### config.mk
export PLATFORM = asap7
export DESIGN_NAME = lfsr_noise_bank
export DESIGN_NICKNAME = d
export VERILOG_FILES = /design/src/rtl/lfsr_noise_bank.sv
export SDC_FILE = /design/constraint.sdc
export NUM_CORES = 1
export LEC_CHECK = 0
export BUFFER_PORTS_ARGS = -buffer_cell BUFx2_ASAP7_75t_R
export CELL_PAD_IN_SITES_DETAIL_PLACEMENT = 0
export CELL_PAD_IN_SITES_GLOBAL_PLACEMENT = 1
export CORE_ASPECT_RATIO = 1.5
export CORE_MARGIN = 1.2
export CORE_UTILIZATION = 36
export CORNER = TC
export CTS_CLUSTER_DIAMETER = 8
export CTS_CLUSTER_SIZE = 28
export DETAILED_ROUTE_END_ITERATION = 16
export PLACE_DENSITY_LB_ADDON = 0.1
export SYNTH_ARGS = -nofsm -noshare
export SYNTH_HDL_FRONTEND = slang
export SYNTH_SLANG_ARGS = --single-unit
### constraint.sdc
# times in ps, capacitances in fF
create_clock -name clk -period 500 [get_ports clk]
set_clock_uncertainty 20 [all_clocks]
set_input_delay 50 -clock clk [delete_from_list [all_inputs] [get_ports clk]]
set_output_delay 50 -clock clk [all_outputs]
set_load 1 [all_outputs]
### src/rtl/lfsr_noise_bank.sv
`default_nettype none
// +-----------------------------------------------------------------------------+
// | lfsr_noise_bank                                                             |
// | Rate-divided Fibonacci LFSR feeding an N-deep delay line of signed channels.|
// | Optional macro LFSR_SMOOTH_EN adds a one-pole smoother per channel.         |
// | Rev 1.0 - initial release                                                   |
// +-----------------------------------------------------------------------------+
module lfsr_noise_bank #(
   parameter int                LFSR_W       = 24,
   parameter logic [LFSR_W-1:0] TAPS         = 24'hE10000,
   parameter logic [LFSR_W-1:0] SEED_DEFAULT = 24'h0000AF,
   parameter int                N_CH         = 8,
   parameter int                OUT_W        = 16,
   parameter int                RATE_W       = 16,
   parameter int                SMOOTH_SH    = 2
) (
   input  logic                   clk,
   input  logic                   reset,
   input  logic [RATE_W-1:0]      rate,
   input  logic                   seed_load,
   input  logic [LFSR_W-1:0]      seed,
   output logic                   step,
   output logic [N_CH*OUT_W-1:0]  out
);

   if (LFSR_W < 8 || LFSR_W > 32 || OUT_W > LFSR_W || N_CH < 1 || N_CH > 16 ||
       SMOOTH_SH < 1 || SMOOTH_SH > 8) begin : g_param_err
      $error("lfsr_noise_bank: parameter out of range");
   end

   logic [LFSR_W-1:0] state;
   logic [RATE_W-1:0] cnt;
   logic [OUT_W-1:0]  dly [N_CH];
   logic              lockup;
   logic              advance;
   logic              fb;

   assign lockup  = (state == '0);
   assign fb      = ^(state & TAPS);
   // Lockup recovery and seed loads both pre-empt a due advance.
   assign advance = !lockup && !seed_load && (cnt >= rate);

   always_ff @(posedge clk or negedge reset) begin
      if (!reset) begin
         state <= SEED_DEFAULT;
         cnt   <= '0;
         step  <= 1'b0;
      end else begin
         step <= advance;
         if (lockup) begin
            state <= ~SEED_DEFAULT;
            cnt   <= '0;
         end else if (seed_load) begin
            state <= seed;
            cnt   <= '0;
         end else if (advance) begin
            state <= {state[LFSR_W-2:0], fb};
            cnt   <= '0;
         end else begin
            cnt   <= cnt + 1'b1;
         end
      end
   end

   // Only the top OUT_W bits of each delayed state are ever observed.
   always_ff @(posedge clk or negedge reset) begin
      if (!reset) begin
         for (int k = 0; k < N_CH; k++) dly[k] <= '0;
      end else if (advance) begin
         for (int k = N_CH-1; k > 0; k--) dly[k] <= dly[k-1];
         dly[0] <= state[LFSR_W-1 -: OUT_W];
      end
   end

`ifdef LFSR_SMOOTH_EN
   localparam int ACC_W = OUT_W + SMOOTH_SH;

   for (genvar k = 0; k < N_CH; k++) begin : g_smooth
      logic signed [ACC_W-1:0] acc;
      logic signed [ACC_W-1:0] x_sh;
      logic signed [ACC_W:0]   diff;
      logic signed [ACC_W:0]   delta;

      assign x_sh  = $signed({dly[k], {SMOOTH_SH{1'b0}}});
      assign diff  = $signed({x_sh[ACC_W-1], x_sh}) - $signed({acc[ACC_W-1], acc});
      assign delta = diff >>> SMOOTH_SH;

      always_ff @(posedge clk or negedge reset) begin
         if (!reset) begin
            acc <= '0;
         end else if (step && !seed_load) begin
            acc <= acc + delta[ACC_W-1:0];
         end
      end

      assign out[k*OUT_W +: OUT_W] = acc[ACC_W-1 -: OUT_W];
   end
`else
   for (genvar k = 0; k < N_CH; k++) begin : g_raw
      assign out[k*OUT_W +: OUT_W] = dly[k];
   end
`endif

endmodule
`default_nettype wire

### asap7_excerpts/config.mk
# Some lines of asap7/config.mk
# A value set with ?= is a default, which the design's own settings replace.
export DONT_USE_CELLS          = *x1p*_ASAP7* *xp*_ASAP7*
export DONT_USE_CELLS          += SDF* ICG*
export MIN_ROUTING_LAYER       ?= M2
export MIN_CLK_ROUTING_LAYER   ?= M4
export MAX_ROUTING_LAYER       ?= M7
### asap7_excerpts/tech.lef
# Some lines of asap7/lef/asap7_tech_1x_201209.lef
LAYER M2
  TYPE ROUTING ;
  DIRECTION HORIZONTAL ;
  WIDTH 0.018 ;
  PITCH 0.045 0.036 ;
END M2
LAYER M3
  TYPE ROUTING ;
  DIRECTION VERTICAL ;
  PITCH 0.036 ;
  WIDTH 0.018 ;
END M3
LAYER M4
  TYPE ROUTING ;
  DIRECTION HORIZONTAL ;
  PITCH 0.048 ;
  WIDTH 0.024 ;
END M4
LAYER M5
  TYPE ROUTING ;
  DIRECTION VERTICAL ;
  PITCH 0.048 ;
  WIDTH 0.024 ;
END M5
LAYER M6
  TYPE ROUTING ;
  DIRECTION HORIZONTAL ;
  PITCH 0.064 ;
  WIDTH 0.032 ;
END M6
LAYER M7
  TYPE ROUTING ;
  DIRECTION VERTICAL ;
  PITCH 0.064 ;
  WIDTH 0.032 ;
  TYPE ROUTING ;
  DIRECTION VERTICAL ;
END M7
# Some lines of asap7/lef/asap7sc7p5t_28_R_1x_220121a.lef
SITE asap7sc7p5t
  CLASS CORE ;
  SIZE 0.054 BY 0.270 ;
END asap7sc7p5t
### asap7_excerpts/setRC.tcl
# Some lines of asap7/setRC.tcl
# Resistance in kohm and capacitance in fF, per um of wire. Final timing uses extracted values instead.
set_layer_rc -layer M2 -resistance 4.62311E-02 -capacitance 1.84542E-01
set_layer_rc -layer M3 -resistance 3.63251E-02 -capacitance 1.53955E-01
set_layer_rc -layer M4 -resistance 2.03083E-02 -capacitance 1.89434E-01
set_layer_rc -layer M5 -resistance 1.93005E-02 -capacitance 1.71593E-01
set_layer_rc -layer M6 -resistance 1.18619E-02 -capacitance 1.76146E-01
set_layer_rc -layer M7 -resistance 1.25311E-02 -capacitance 1.47030E-01
set_wire_rc -signal -resistance 3.23151E-02 -capacitance 1.73323E-01
set_wire_rc -clock -resistance 5.13971E-02 -capacitance 1.44549E-01
### asap7_excerpts/cells.lib
/* Parts of the Liberty data used for synthesis and timing (excerpt, values as in the source).
   Cells: for some kinds of gate, the type with the most instances after synthesis of run 1. Some
   cells of the worst setup path after synthesis of run 1 are included. Delay tables are given for
   some arcs of that path, cut to the rows and columns near its slews and loads. All files have the
   units and conditions of the first. Other cells, attributes and tables are omitted. */
/* asap7/lib/NLDM/asap7sc7p5t_AO_RVT_TT_nldm_211120.lib.gz */
library (asap7sc7p5t_AO_RVT_TT_nldm_211120) {
  delay_model : table_lookup;
  capacitive_load_unit (1,ff);
  leakage_power_unit : "1pW";
  time_unit : "1ps";
  voltage_unit : "1V";
  nom_temperature : 25;
  nom_voltage : 0.7;
  operating_conditions (PVT_0P7V_25C) {
    process : 1;
    temperature : 25;
    voltage : 0.7;
  }
  lu_table_template (delay_template_7x7_x1) {
    variable_1 : input_net_transition;
    variable_2 : total_output_net_capacitance;
  }
  cell (AOI211x1_ASAP7_75t_R) {
    area : 0.17496;
    pin (Y) {
      direction : output;
      function : "(!A1 * !B * !C) + (!A2 * !B * !C)";
      max_capacitance : 46.08;
      timing () {
        related_pin : "A2";
        timing_sense : negative_unate;
        timing_type : combinational;
        cell_rise (delay_template_7x7_x1) {
          index_1 ("5, 10, 20");
          index_2 ("0.72, 1.44, 2.88");
          values ( \
            "13.2677, 17.5297, 25.923", \
            "14.4455, 18.7541, 27.1934", \
            "16.4811, 20.8567, 29.3555" \
          );
        }
      }
    }
    pin (A1) {
      direction : input;
      capacitance : 0.821352;
      rise_capacitance : 0.813361;
      fall_capacitance : 0.821352;
    }
    pin (A2) {
      direction : input;
      capacitance : 0.905058;
      rise_capacitance : 0.889274;
      fall_capacitance : 0.905058;
    }
    pin (B) {
      direction : input;
      capacitance : 0.880672;
      rise_capacitance : 0.866963;
      fall_capacitance : 0.880672;
    }
    pin (C) {
      direction : input;
      capacitance : 0.96419;
      rise_capacitance : 0.96419;
      fall_capacitance : 0.96351;
    }
  }
}
/* asap7/lib/NLDM/asap7sc7p5t_INVBUF_RVT_TT_nldm_220122.lib.gz */
library (asap7sc7p5t_INVBUF_RVT_TT_nldm_211120) {
  cell (INVx1_ASAP7_75t_R) {
    area : 0.04374;
    leakage_power () {
      value : 51.1588;
    }
    pin (Y) {
      direction : output;
      function : "!A";
      max_capacitance : 46.08;
    }
    pin (A) {
      direction : input;
      capacitance : 0.619928;
      rise_capacitance : 0.619928;
      fall_capacitance : 0.619647;
    }
  }
}
/* asap7/lib/NLDM/asap7sc7p5t_SEQ_RVT_TT_nldm_220123.lib */
library (asap7sc7p5t_SEQ_RVT_TT_nldm_220123) {
  lu_table_template (delay_template_7x7) {
    variable_1 : input_net_transition;
    variable_2 : total_output_net_capacitance;
  }
  cell (DFFASRHQNx1_ASAP7_75t_R) {
    area : 0.37908;
    leakage_power () {
      value : 288.555;
    }
    pin (QN) {
      direction : output;
      function : "IQN";
      max_capacitance : 46.08;
      timing () {
        related_pin : "CLK";
        timing_sense : non_unate;
        timing_type : rising_edge;
        cell_fall (delay_template_7x7) {
          index_1 ("5, 10, 20");
          index_2 ("1.44, 2.88, 5.76, 11.52");
          values ( \
            "58.133, 67.2161, 80.6453, 102.26", \
            "59.8579, 68.9454, 82.3745, 103.994", \
            "63.2169, 72.3062, 85.7377, 107.359" \
          );
        }
      }
    }
    pin (CLK) {
      direction : input;
      capacitance : 0.462899;
      rise_capacitance : 0.462899;
      fall_capacitance : 0.461096;
    }
    pin (D) {
      direction : input;
      capacitance : 0.561679;
      rise_capacitance : 0.561679;
      fall_capacitance : 0.558755;
    }
    pin (RESETN) {
      direction : input;
      capacitance : 0.73979;
      rise_capacitance : 0.73979;
      fall_capacitance : 0.737324;
    }
    pin (SETN) {
      direction : input;
      capacitance : 1.07945;
      rise_capacitance : 1.07724;
      fall_capacitance : 1.07945;
    }
    ff (IQN,IQNN) {
      clear : "!SETN";
      clocked_on : "CLK";
      next_state : "!D";
      preset : "!RESETN";
    }
  }
}
/* asap7/lib/NLDM/asap7sc7p5t_SIMPLE_RVT_TT_nldm_211120.lib.gz */
library (asap7sc7p5t_SIMPLE_RVT_TT_nldm_211120) {
  lu_table_template (delay_template_7x7_x1) {
    variable_1 : input_net_transition;
    variable_2 : total_output_net_capacitance;
  }
  cell (AND2x2_ASAP7_75t_R) {
    area : 0.08748;
    leakage_power () {
      value : 149.786;
    }
    pin (Y) {
      direction : output;
      function : "(A * B)";
      max_capacitance : 92.16;
    }
    pin (A) {
      direction : input;
      capacitance : 0.483326;
      rise_capacitance : 0.483326;
      fall_capacitance : 0.470103;
    }
    pin (B) {
      direction : input;
      capacitance : 0.526322;
      rise_capacitance : 0.526025;
      fall_capacitance : 0.526322;
    }
  }
  cell (OR2x2_ASAP7_75t_R) {
    area : 0.08748;
    pin (Y) {
      direction : output;
      function : "(A) + (B)";
      max_capacitance : 92.16;
      timing () {
        related_pin : "B";
        timing_sense : positive_unate;
        timing_type : combinational;
        cell_fall (delay_template_7x7_x1) {
          index_1 ("20, 40");
          index_2 ("1.44, 2.88");
          values ( \
            "27.3217, 30.7461", \
            "33.2661, 36.7419" \
          );
        }
      }
    }
    pin (A) {
      direction : input;
      capacitance : 0.506717;
      rise_capacitance : 0.495458;
      fall_capacitance : 0.506717;
    }
    pin (B) {
      direction : input;
      capacitance : 0.520764;
      rise_capacitance : 0.520764;
      fall_capacitance : 0.519559;
    }
  }
  cell (OR4x1_ASAP7_75t_R) {
    area : 0.10206;
    pin (Y) {
      direction : output;
      function : "(A) + (B) + (C) + (D)";
      max_capacitance : 46.08;
      timing () {
        related_pin : "D";
        timing_sense : positive_unate;
        timing_type : combinational;
        cell_fall (delay_template_7x7_x1) {
          index_1 ("20, 40, 80, 160");
          index_2 ("1.44, 2.88, 5.76");
          values ( \
            "43.6281, 50.2253, 61.2706", \
            "47.0284, 53.5922, 64.6341", \
            "52.0525, 58.8766, 70.0989", \
            "59.236, 66.3184, 77.8726" \
          );
        }
      }
    }
    pin (A) {
      direction : input;
      capacitance : 0.596175;
      rise_capacitance : 0.596175;
      fall_capacitance : 0.592498;
    }
    pin (B) {
      direction : input;
      capacitance : 0.551855;
      rise_capacitance : 0.541074;
      fall_capacitance : 0.551855;
    }
    pin (C) {
      direction : input;
      capacitance : 0.547777;
      rise_capacitance : 0.537029;
      fall_capacitance : 0.547777;
    }
    pin (D) {
      direction : input;
      capacitance : 0.567232;
      rise_capacitance : 0.554792;
      fall_capacitance : 0.567232;
    }
  }
}
# == Use of the excerpt's cells after synthesis of run 1 ==
# synth_cells_by_type
lib_cell,n,total_area_um2
DFFASRHQNx1,169,64.065
AND2x2,137,11.985
INVx1,134,5.861
OR2x2,8,0.700
OR4x1,5,0.510
AOI211x1,2,0.350
other types (26),362,44.498
total,817,127.969

# == Worst setup path after synthesis of run 1, arc by arc ==
# OpenSTA, ideal clock, no wires.
# synth_path_start
path_kind,register -> register
launch_clk_at_ps,0.0
# synth_arcs
lib_cell,arc,edges,input_slew_ps,fanout,load_fF,cell_delay_ps
DFFASRHQNx1,CLK -> QN,rise -> fall,0.0,7,4.62,73.6
OR4x1,D -> Y,fall -> fall,49.2,5,3.52,57.3
OR5x1,E -> Y,fall -> fall,33.1,5,3.58,65.2
OR4x1,D -> Y,fall -> fall,36.2,5,3.17,54.1
OR4x1,D -> Y,fall -> fall,31.0,3,2.05,48.3
OR2x2,B -> Y,fall -> fall,23.6,2,1.44,28.4
AOI211x1,A2 -> Y,fall -> rise,11.8,1,0.56,13.9
# synth_capture
arrival_ps,340.7
required_ps,451.7
slack_ps,111.0

==> metrics, run 1 <==
grt total ovfl 0; status finished, final reports clean; Worst slew margin 0.329; H-tree Lvls 4; CP bufs+invs 2; M2 wire length 1160 um; setup TNS 0 ps; top post-synthesis cells by count DFFASRHQNx1 (169), AND2x2 (137), INVx1 (134), AOI22x1 (128), NAND2x1 (37); Num CTS Buffers 17; Final period util 0.915; synth warn 1; Clock Tree Buf Depth 2; ant diodes 0; crit-path max FO 43; CTS sink count 169; Hold Vio Cnt, Final 0; Yosys top cell area share 0.501; number of placed instances, taps included 1289; Clock transition at path regs 13 ps; Worst Hold Class input pin to flip-flop; RePlAce Congestion 0.517; clock latency on the worst-skew pair 79 ps; flop-to-flop setup slack 42 ps; Worst VDD drop 2570 uV; Yosys reg bits 169; number of global-route vias before repair 7889; Starting DRT DRC Count 168; WL final 2880 um; slowest stage cell, crit path DFFASRHQNx1; leakage 0.135 uW; Seq pwr share 0.394; cell chain of the critical path XNOR2x2 > OR4x1 > OR3x1 > AOI211x1 > BUFx3 > OR2x2 > BUFx6f > AOI22x1; detailed placement HPWL 2040 um; crit start category flip-flop; Worst R2R Path Depth 8; Worst Setup SP cnt[12]; ys async rst share 1.00; clock share of power 0.524; Syn Inst Count 817; final setup fails 0; Worst path depth 8; CP endpoint kind flip-flop; worst-margin pin slew 215 ps; Root Buffer BUFx8; overall global routing resource usage 0.0768; arrival time at the worst endpoint 502 ps; Setup CP Type flip-flop to flip-flop; DR pass1 iterations 4; Avg WL per Cell 2.16 um; DIE WIDTH 17.8 um; fraction of final layout cells sized beyond drive strength 1 0.379; fin cells 1329; count leader, synth DFFASRHQNx1; length of routed M3 wiring 1450 um; Worst path top cell family by delay simple AND/OR/NAND/NOR gates; Synth Flop Type DFFASRHQNx1; largest net degree at the start of global routing 110; Synth area leader DFFASRHQNx1; max cap viols 0; first-pass GRT wire length 4420 um; share of power burned in combinational logic 0.082; M4 wire length 195 um; Max stage delay on crit path 73 ps; RSZ-0062 raised after global routing no; Slew Viols, Final 0; via count 8551; WHS 6.33 ps; cts repair resizes 0; Cell Pwr Density 5680 nW/um^2; Chip Height 25.5 um; TritonCTS clock tree built; I/O Buffers 171; syn_area_per_cell 0.157 um^2; min Tclk post-route 458 ps; worst r2r dst out[2]; postcts setup bufs 0; Sw Ratio 0.253; DR vias/cell 6.43; Worst Path Required 545 ps; IO Count 172; DIE AREA 454 um^2; NumNets Final 1192; Area Growth Syn to Fin 22.5%; Sw Pwr 225 uW; leading post-synthesis cells by cell area DFFASRHQNx1 (50%), AOI22x1 (15%), AND2x2 (9.4%); Starting Density 0.368; design internal power 665 uW; antenna-violating nets left 0; Core Area 348 um^2; Rows 84; Setup crit end out[2]; Max Fclk 2190 MHz; # DRC 0; synthesized area 128 um^2; Unique masters post-synth 32; Seq/Total Area, Yosys 0.501; worst r2r src cnt[12]
-- logic make-up (layout without fill, tap and decap cells) --
| logic type | count (synthesis) | count (layout) | share of synthesized area |
|---|---|---|---|
| compound gates | 211 | 211 | 0.220 |
| xor+xnor | 13 | 13 | 0.0163 |
| fa+ha+maj | 5 | 5 | 0.00513 |
| buf+inv | 192 | 368 | 0.101 |
| flops | 169 | 169 | 0.501 |
| other cells | 1 | 169 | 0.000342 |
| simple gates | 226 | 226 | 0.157 |
-- placed cells by master (no fill, tap or decap), drive strengths merged, types with 6 or more instances in the layout --
master,n
BUF,228
DFFASRHQN,169
TIEHI,169
INV,139
AND2,137
AOI22,128
NAND2,37
OA211,20
OA21,18
AOI21,18
AND3,13
OR3,13
OAI21,10
XNOR2,9
AO21,9
OR2,8
AND4,6
-- stage by stage --
step	power, uW	setup WS [ps]	util	cell area [um^2]
floorplan	410	111	-	135
global placement	430	56.2	0.427	148
detailed placement	430	55.5	0.427	148
CTS	897	49.6	0.451	157
global route	915	33.0	0.451	157
finish	890	42.4	0.451	157
-- cell type report --
type,instances,area [um^2]
Multi-Input combinational cell,455,51.0
Sequential cell,169,64.1
Clock inverter,6,0.787
Inverter,134,5.86
Clock buffer,25,6.85
Tie cell,169,7.39
Tap cell,168,4.90
Timing Repair Buffer,203,15.9
Fill cell,1866,191
-- power groups by stage --
stage | Combinational (uW) | Clock [uW] | Sequential, uW
6_report | 73.2 | 466 | 351
5_1_grt | 78.1 | 485 | 351
3_3_place_gp | 72.2 | 0 | 358
4_1_cts | 73.6 | 473 | 351
2_1_floorplan | 54.3 | 0 | 356
3_5_place_dp | 72.2 | 0 | 358
-- worst min path at each step --
stage / start / to / slack (ps) / cells after the start
2_1_floorplan: reset / state[0] / 3 / 0
3_3_place_gp: out[114] / out[114] / 37 / 1
3_5_place_dp: out[112] / out[112] / 37 / 1
4_1_cts: seed[1] / state[1] / 2 / 5
5_1_grt: seed[1] / state[1] / 3 / 5
6_report: seed[1] / state[1] / 6 / 5
-- metal layers --
layer | share of wire | track usage | vias to the layer above
M1 | - | - | 3190
M2 | 0.40 | 0.176 | 4876
M3 | 0.50 | 0.156 | 409
M4 | 0.068 | 0.0232 | 76
M5 | 0.026 | 0.0203 | 0
M6 | 0 | 0 | 0
M7 | 0 | 0 | -
-- what timing repair did --
| action | in CTS | in global routing |
|---|---|---|
| setup endpoints to repair | 0 | 0 |
| endpoints found under the hold margin | 80 | 0 |
| hold buffers | 9 | 0 |
-- worst min-delay path: stages --
cell	delay [ps]
BUFx2	15
AND2x2	17
AO21x1	17
NAND2x1	10
OAI21x1	9
-- registers in the layout, indices dropped and copies added (netlist names) --
name,flops
out,128
step,1
state,24
cnt,16
No activity file was read; power rests on OpenSTA's default activity.
==> run 2, diff against run 1 <==
Settings changed: RECOVER_POWER set to 50, SLEW_MARGIN set to 5.
==> run 2 against run 1 <==
Setup slack gained 2.6 ps. Flip-flop and latch count is the same. Critical endpoint unchanged. Largest cell class unchanged. Combinational power shrank 0.8%. Cell count is the same. Global-route usage is the same.
==> metrics, run 2 (synthesis gave the netlist of run 1 again) <==
number of global-route vias before repair 7889 (unchanged); CP endpoint kind flip-flop (unchanged); TritonCTS clock tree built (unchanged); IO Count 172 (unchanged); DIE WIDTH 17.8 um (unchanged); Avg WL per Cell 2.16 um (about the same); Starting Density 0.368 (unchanged); Final Cell Area 157 um^2 (about the same); status finished, final reports clean (unchanged); leakage 0.134 uW (was 0.135 uW); commonest non-fill, non-tap cell in the layout BUFx2 (unchanged); Hold Vio Cnt, Final 0 (unchanged); setup TNS 0 ps (unchanged); Chip Height 25.5 um (unchanged); H-tree Lvls 4 (unchanged); Cell Pwr Density 5690 nW/um^2 (was 5680 nW/um^2); antenna-violating nets left 0 (unchanged); detailed placement HPWL 2040 um (unchanged); RSZ-0062 raised after global routing no (unchanged); Largest register FFs 128 (unchanged); Final period util 0.910 (was 0.915); arrival time at the worst endpoint 500 ps (was 502 ps); DR pass1 iterations 4 (unchanged); CTS sink count 169 (unchanged); I/O Buffers 171 (unchanged); Rows 84 (unchanged); via count 8534 (was 8551); grt total ovfl 0 (unchanged); first-pass GRT wire length 4420 um (unchanged); Worst slew margin 0.200 (was 0.329); fraction of final layout cells sized beyond drive strength 1 0.379 (unchanged); DR vias/cell 6.42 (was 6.43); clock latency on the worst-skew pair 79 ps (about the same); Clock transition at path regs 13 ps (about the same); Worst Hold Class input pin to flip-flop (unchanged); # DRC 0 (unchanged); Clock Tree Buf Depth 2 (unchanged); worst-margin pin slew 256 ps (was 215 ps); Num CTS Buffers 17 (unchanged); Area Growth Syn to Fin 22.4% (was 22.5%); NumNets Final 1192 (unchanged); Root Buffer BUFx8 (unchanged); largest net degree at the start of global routing 110 (unchanged); min Tclk post-route 455 ps (was 458 ps); Max Fclk 2200 MHz (was 2190 MHz); ant diodes 0 (unchanged); Worst VDD drop 2560 uV (was 2570 uV); crit start category flip-flop (unchanged); commonest non-fill, non-tap cells in the layout BUFx2 (182), DFFASRHQNx1 (169), TIEHIx1 (169) (was BUFx2 (179), DFFASRHQNx1 (169), TIEHIx1 (169)); Slew Viols, Final 0 (unchanged); overall global routing resource usage 0.0768 (unchanged); RePlAce Congestion 0.517 (unchanged); DIE AREA 454 um^2 (unchanged); Setup CP Type flip-flop to flip-flop (unchanged); postcts setup bufs 0 (unchanged); placed cell areas 148 um^2 (unchanged); final setup fails 0 (unchanged); WL final 2870 um (was 2880 um); Starting DRT DRC Count 160 (was 168); Core Area 348 um^2 (unchanged); crit-path max FO 43 (unchanged); max cap viols 0 (unchanged); Worst Path Required 545 ps (about the same)
## run 2: power breakdown
| group | total, uW | internal (uW) | switching (uW) |
|---|---|---|---|
| clock network | 466 | 294 | 173 |
| logic | 72.6 | 30.7 | 41.9 |
| registers | 351 | 341 | 10.4 |
## run 2: final cells by class
cell class | instances | area (um^2)
multi-input combinational | 455 | 51.0
sequential | 169 | 64.1
fill | 1871 | 191
clock buffer | 25 | 6.85
tie | 169 | 7.39
tap | 168 | 4.90
timing repair buffer | 203 | 15.7
clock inverter | 6 | 0.787
inverter | 134 | 5.86
## run 2: worst paths after layout
kind	start	end	slack, ps	depth (start not counted)
max	cnt[12]	out[2]	45	8
max reg2reg	cnt[12]	out[2]	45	8
min reg2reg	out[124]	out[124]	37	1
min in group asynchronous	reset	out[98]	42	4
max in group asynchronous	reset	out[52]	191	5
min	seed[1]	state[1]	6	5
## run 2: worst max-delay path, cell delays in order (launching register included)
cell and delay, ps:
DFFASRHQNx1 73, XNOR2x2 42, OR4x1 41, OR3x1 32
AOI211x1 22, BUFx3 46, OR2x2 50, BUFx6f 46
AOI22x1 28
## run 2: routing by layer
| layer | vias up | track usage | wire (um) |
|---|---|---|---|
| M5 | 0 | 0.0203 | 76 |
| M4 | 76 | 0.0232 | 187 |
| M3 | 384 | 0.156 | 1450 |
| M7 | - | 0 | 0 |
| M6 | 0 | 0 | 0 |
| M2 | 4884 | 0.176 | 1160 |
| M1 | 3190 | - | - |
## run 2: what timing repair did
action,4_1_cts,5_1_grt
endpoints found under the hold margin,80,0
resized for setup,0,0
hold buffers,9,0
## run 2: per-stage QoR
| stage | worst slack, ps | utilization | power, uW | cells | hold slack (ps) |
|---|---|---|---|---|---|
| 2_1_floorplan | 111 | - | 410 | 985 | 3.33 |
| 3_3_place_gp | 56.2 | 0.427 | 430 | 1289 | 36.8 |
| 3_5_place_dp | 55.5 | 0.427 | 430 | 1289 | 37.2 |
| 4_1_cts | 49.6 | 0.451 | 897 | 1329 | 1.82 |
| 5_1_grt | 33.0 | 0.450 | 914 | 1329 | 3.01 |
| 6_report | 45.0 | 0.450 | 890 | 1329 | 5.97 |
==> run 3, diff against run 2 <==
--- a/config.mk
+++ b/config.mk
@@ -18,5 +18,5 @@
 export PLACE_DENSITY_LB_ADDON = 0.1
 export RECOVER_POWER = 50
-export SLEW_MARGIN = 5
+export SLEW_MARGIN = 10
 export SYNTH_ARGS = -nofsm -noshare
 export SYNTH_HDL_FRONTEND = slang
==> constraint.sdc (replaced) <==
# times in ps, capacitances in fF
create_clock -name clk -period 500 [get_ports clk]
set_clock_uncertainty 20 [all_clocks]
set_input_delay 100 -clock clk [delete_from_list [all_inputs] [get_ports clk]]
set_output_delay 100 -clock clk [all_outputs]
set_load 1 [all_outputs]
==> run 3 against run 2 <==
The run now ends with max-slew violations unresolved. Flip-flop and latch count unchanged. Highest routed layer unchanged. Global-route usage decreased by 0.082 points. Sequential share of layout area increased by 0.50 points. Count of clock-buffer cells in the layout decreased by 2. Routed wire length decreased by 1.9%. Non-clock buffer count decreased by 16. Sequential power about the same. Die area unchanged. Power decreased by 3.1%.
==> metrics, run 3 (synthesis gave the netlist of run 1 again) <==
status finished, violations left (was finished, final reports clean); failing checks max-slew violations; crit-path max FO 74 (was 43); RePlAce Congestion 0.516 (was 0.517); clock latency on the worst-skew pair 80 ps (was 79 ps); slowest stage cell, crit path DFFASRHQNx1 (unchanged); Starting DRT DRC Count 221 (was 160); overall global routing resource usage 0.0760 (was 0.0768); max cap viols 0 (unchanged); Cell Pwr Density 5580 nW/um^2 (was 5690 nW/um^2); Num CTS Buffers 17 (unchanged); Worst path top cell family by delay compound AO/OA/AOI/OAI gates (was simple AND/OR/NAND/NOR gates); cts repair resizes 0 (unchanged); RSZ-0062 raised after global routing no (unchanged); Final Util 0.445 (was 0.450); via count 8460 (was 8534); Core Area 348 um^2 (unchanged); cell chain of the critical path XNOR2x2 > OR4x1 > OR3x1 > AOI211x1 > OAI21x1 > BUFx24 > AOI22x1 (was XNOR2x2 > OR4x1 > OR3x1 > AOI211x1 > BUFx3 > OR2x2 > BUFx6f > AOI22x1); min Tclk post-route 431 ps (was 455 ps); final setup fails 0 (unchanged); Root Buffer BUFx8 (unchanged); DIE AREA 454 um^2 (unchanged); Area Growth Syn to Fin 20.9% (was 22.4%); Slew Viols, Final 77 (was 0); TritonCTS clock tree built (unchanged); length of routed M3 wiring 1400 um (was 1450 um); Worst Hold Class flip-flop to flip-flop (was input pin to flip-flop); I/O Buffers 171 (unchanged); detailed placement HPWL 1980 um (was 2040 um); worst-margin pin slew 390 ps (was 256 ps); hold endpoint out[112] (was state[1]); CP bufs+invs 1 (was 2); Max stage delay on crit path 75 ps (was 73 ps); Max Fclk 2320 MHz (was 2200 MHz); Worst R2R Path Depth 7 (was 8); number of global-route vias before repair 7707 (was 7889); DIE WIDTH 17.8 um (unchanged); grt total ovfl 0 (unchanged); worst r2r src cnt[12] (unchanged); Avg WL per Cell 2.15 um (was 2.16 um); setup TNS 0 ps (unchanged); flop-to-flop setup slack 69 ps (was 45 ps); WHS 36.5 ps (was 5.97 ps); CTS sink count 169 (unchanged); Clock transition at path regs 13 ps (about the same); Rows 84 (unchanged); fraction of final layout cells sized beyond drive strength 1 0.371 (was 0.379); Starting Density 0.368 (unchanged); Worst slew margin -0.218 (was 0.200); Hold Crit Depth 1 (was 5); Final period util 0.862 (was 0.910); Worst Path Required 529 ps (was 545 ps); worst r2r dst out[76] (was out[2]); ant diodes 0 (unchanged); Largest register FFs 128 (unchanged); postcts setup bufs 0 (unchanged); Clock Tree Buf Depth 2 (unchanged); hold_buf cts 0 (was 9); commonest non-fill, non-tap cell in the layout BUFx2 (unchanged); M2 wire length 1130 um (was 1160 um); largest net degree at the start of global routing 77 (was 110); DR vias/cell 6.44 (was 6.42); total power 863 uW (was 890 uW); crit start category flip-flop (unchanged); min-delay src out[112] (was seed[1]); IO Count 172 (unchanged); Hold Vio Cnt, Final 0 (unchanged); CP endpoint kind flip-flop (unchanged); WL final 2820 um (was 2870 um); antenna-violating nets left 0 (unchanged); DR pass1 iterations 4 (unchanged); arrival time at the worst endpoint 460 ps (was 500 ps); commonest non-fill, non-tap cells in the layout BUFx2 (176), DFFASRHQNx1 (169), TIEHIx1 (169) (was BUFx2 (182), DFFASRHQNx1 (169), TIEHIx1 (169)); Chip Height 25.5 um (unchanged); # DRC 0 (unchanged); Worst VDD drop 2680 uV (was 2560 uV); NumNets Final 1176 (was 1192); H-tree Lvls 4 (unchanged); Setup CP Type flip-flop to flip-flop (unchanged); leakage 0.132 uW (was 0.134 uW); first-pass GRT wire length 4370 um (was 4420 um); M4 wire length 210 um (was 187 um)
[run 3: cell count changes in the layout (fill, tap and decap cells not counted), moves of 2 or more]
cell / change
BUFx6f: -7
BUFx2: -6
INVx3: +3
BUFx10: -2
BUFx3: -3
[run 3: layer usage]
metal | global-route usage | up-vias | part of all wire
M5 | 0.0212 | 0 | 0.026
M2 | 0.176 | 4826 | 0.40
M1 | - | 3159 | -
M6 | 0 | 0 | 0
M7 | 0 | - | 0
M4 | 0.0264 | 75 | 0.074
M3 | 0.150 | 400 | 0.50
[run 3: worst max path at each step]
stage / startpoint / endpoint / slack [ps] / cells after the start
floorplan: rate[13] / state[21] / 89 / 8
global placement: rate[13] / out[110] / 66 / 8
detailed placement: rate[13] / out[122] / 64 / 8
CTS: cnt[0] / cnt[15] / 87 / 6
global route: cnt[12] / out[60] / 43 / 7
finish: cnt[12] / out[76] / 69 / 7
[run 3: power by group]
group          internal, uW  leakage (uW)  total [uW]  switching, uW
sequential              341        0.0334         351           10.5
combinational          30.0        0.0876        71.4           41.3
clock                   267        0.0105         440            173
total                   638         0.132         863            225
[run 3: stage by stage]
step	cells	worst slack [ps]	instance area, um^2
2_1_floorplan	985	89.2	135
3_3_place_gp	1282	65.6	148
3_5_place_dp	1282	64.4	148
4_1_cts	1314	86.8	155
5_1_grt	1314	43.3	155
6_report	1314	69.1	155
[run 3: layout make-up]
cell class,count,area (um^2)
inverters,134,5.86
flip-flops and latches,169,64.1
clock inverters,9,0.758
clock buffers,23,6.21
repair buffers,187,14.5
fillers,1899,193
well taps,168,4.90
tie cells,169,7.39
multi-input cells,455,51.0
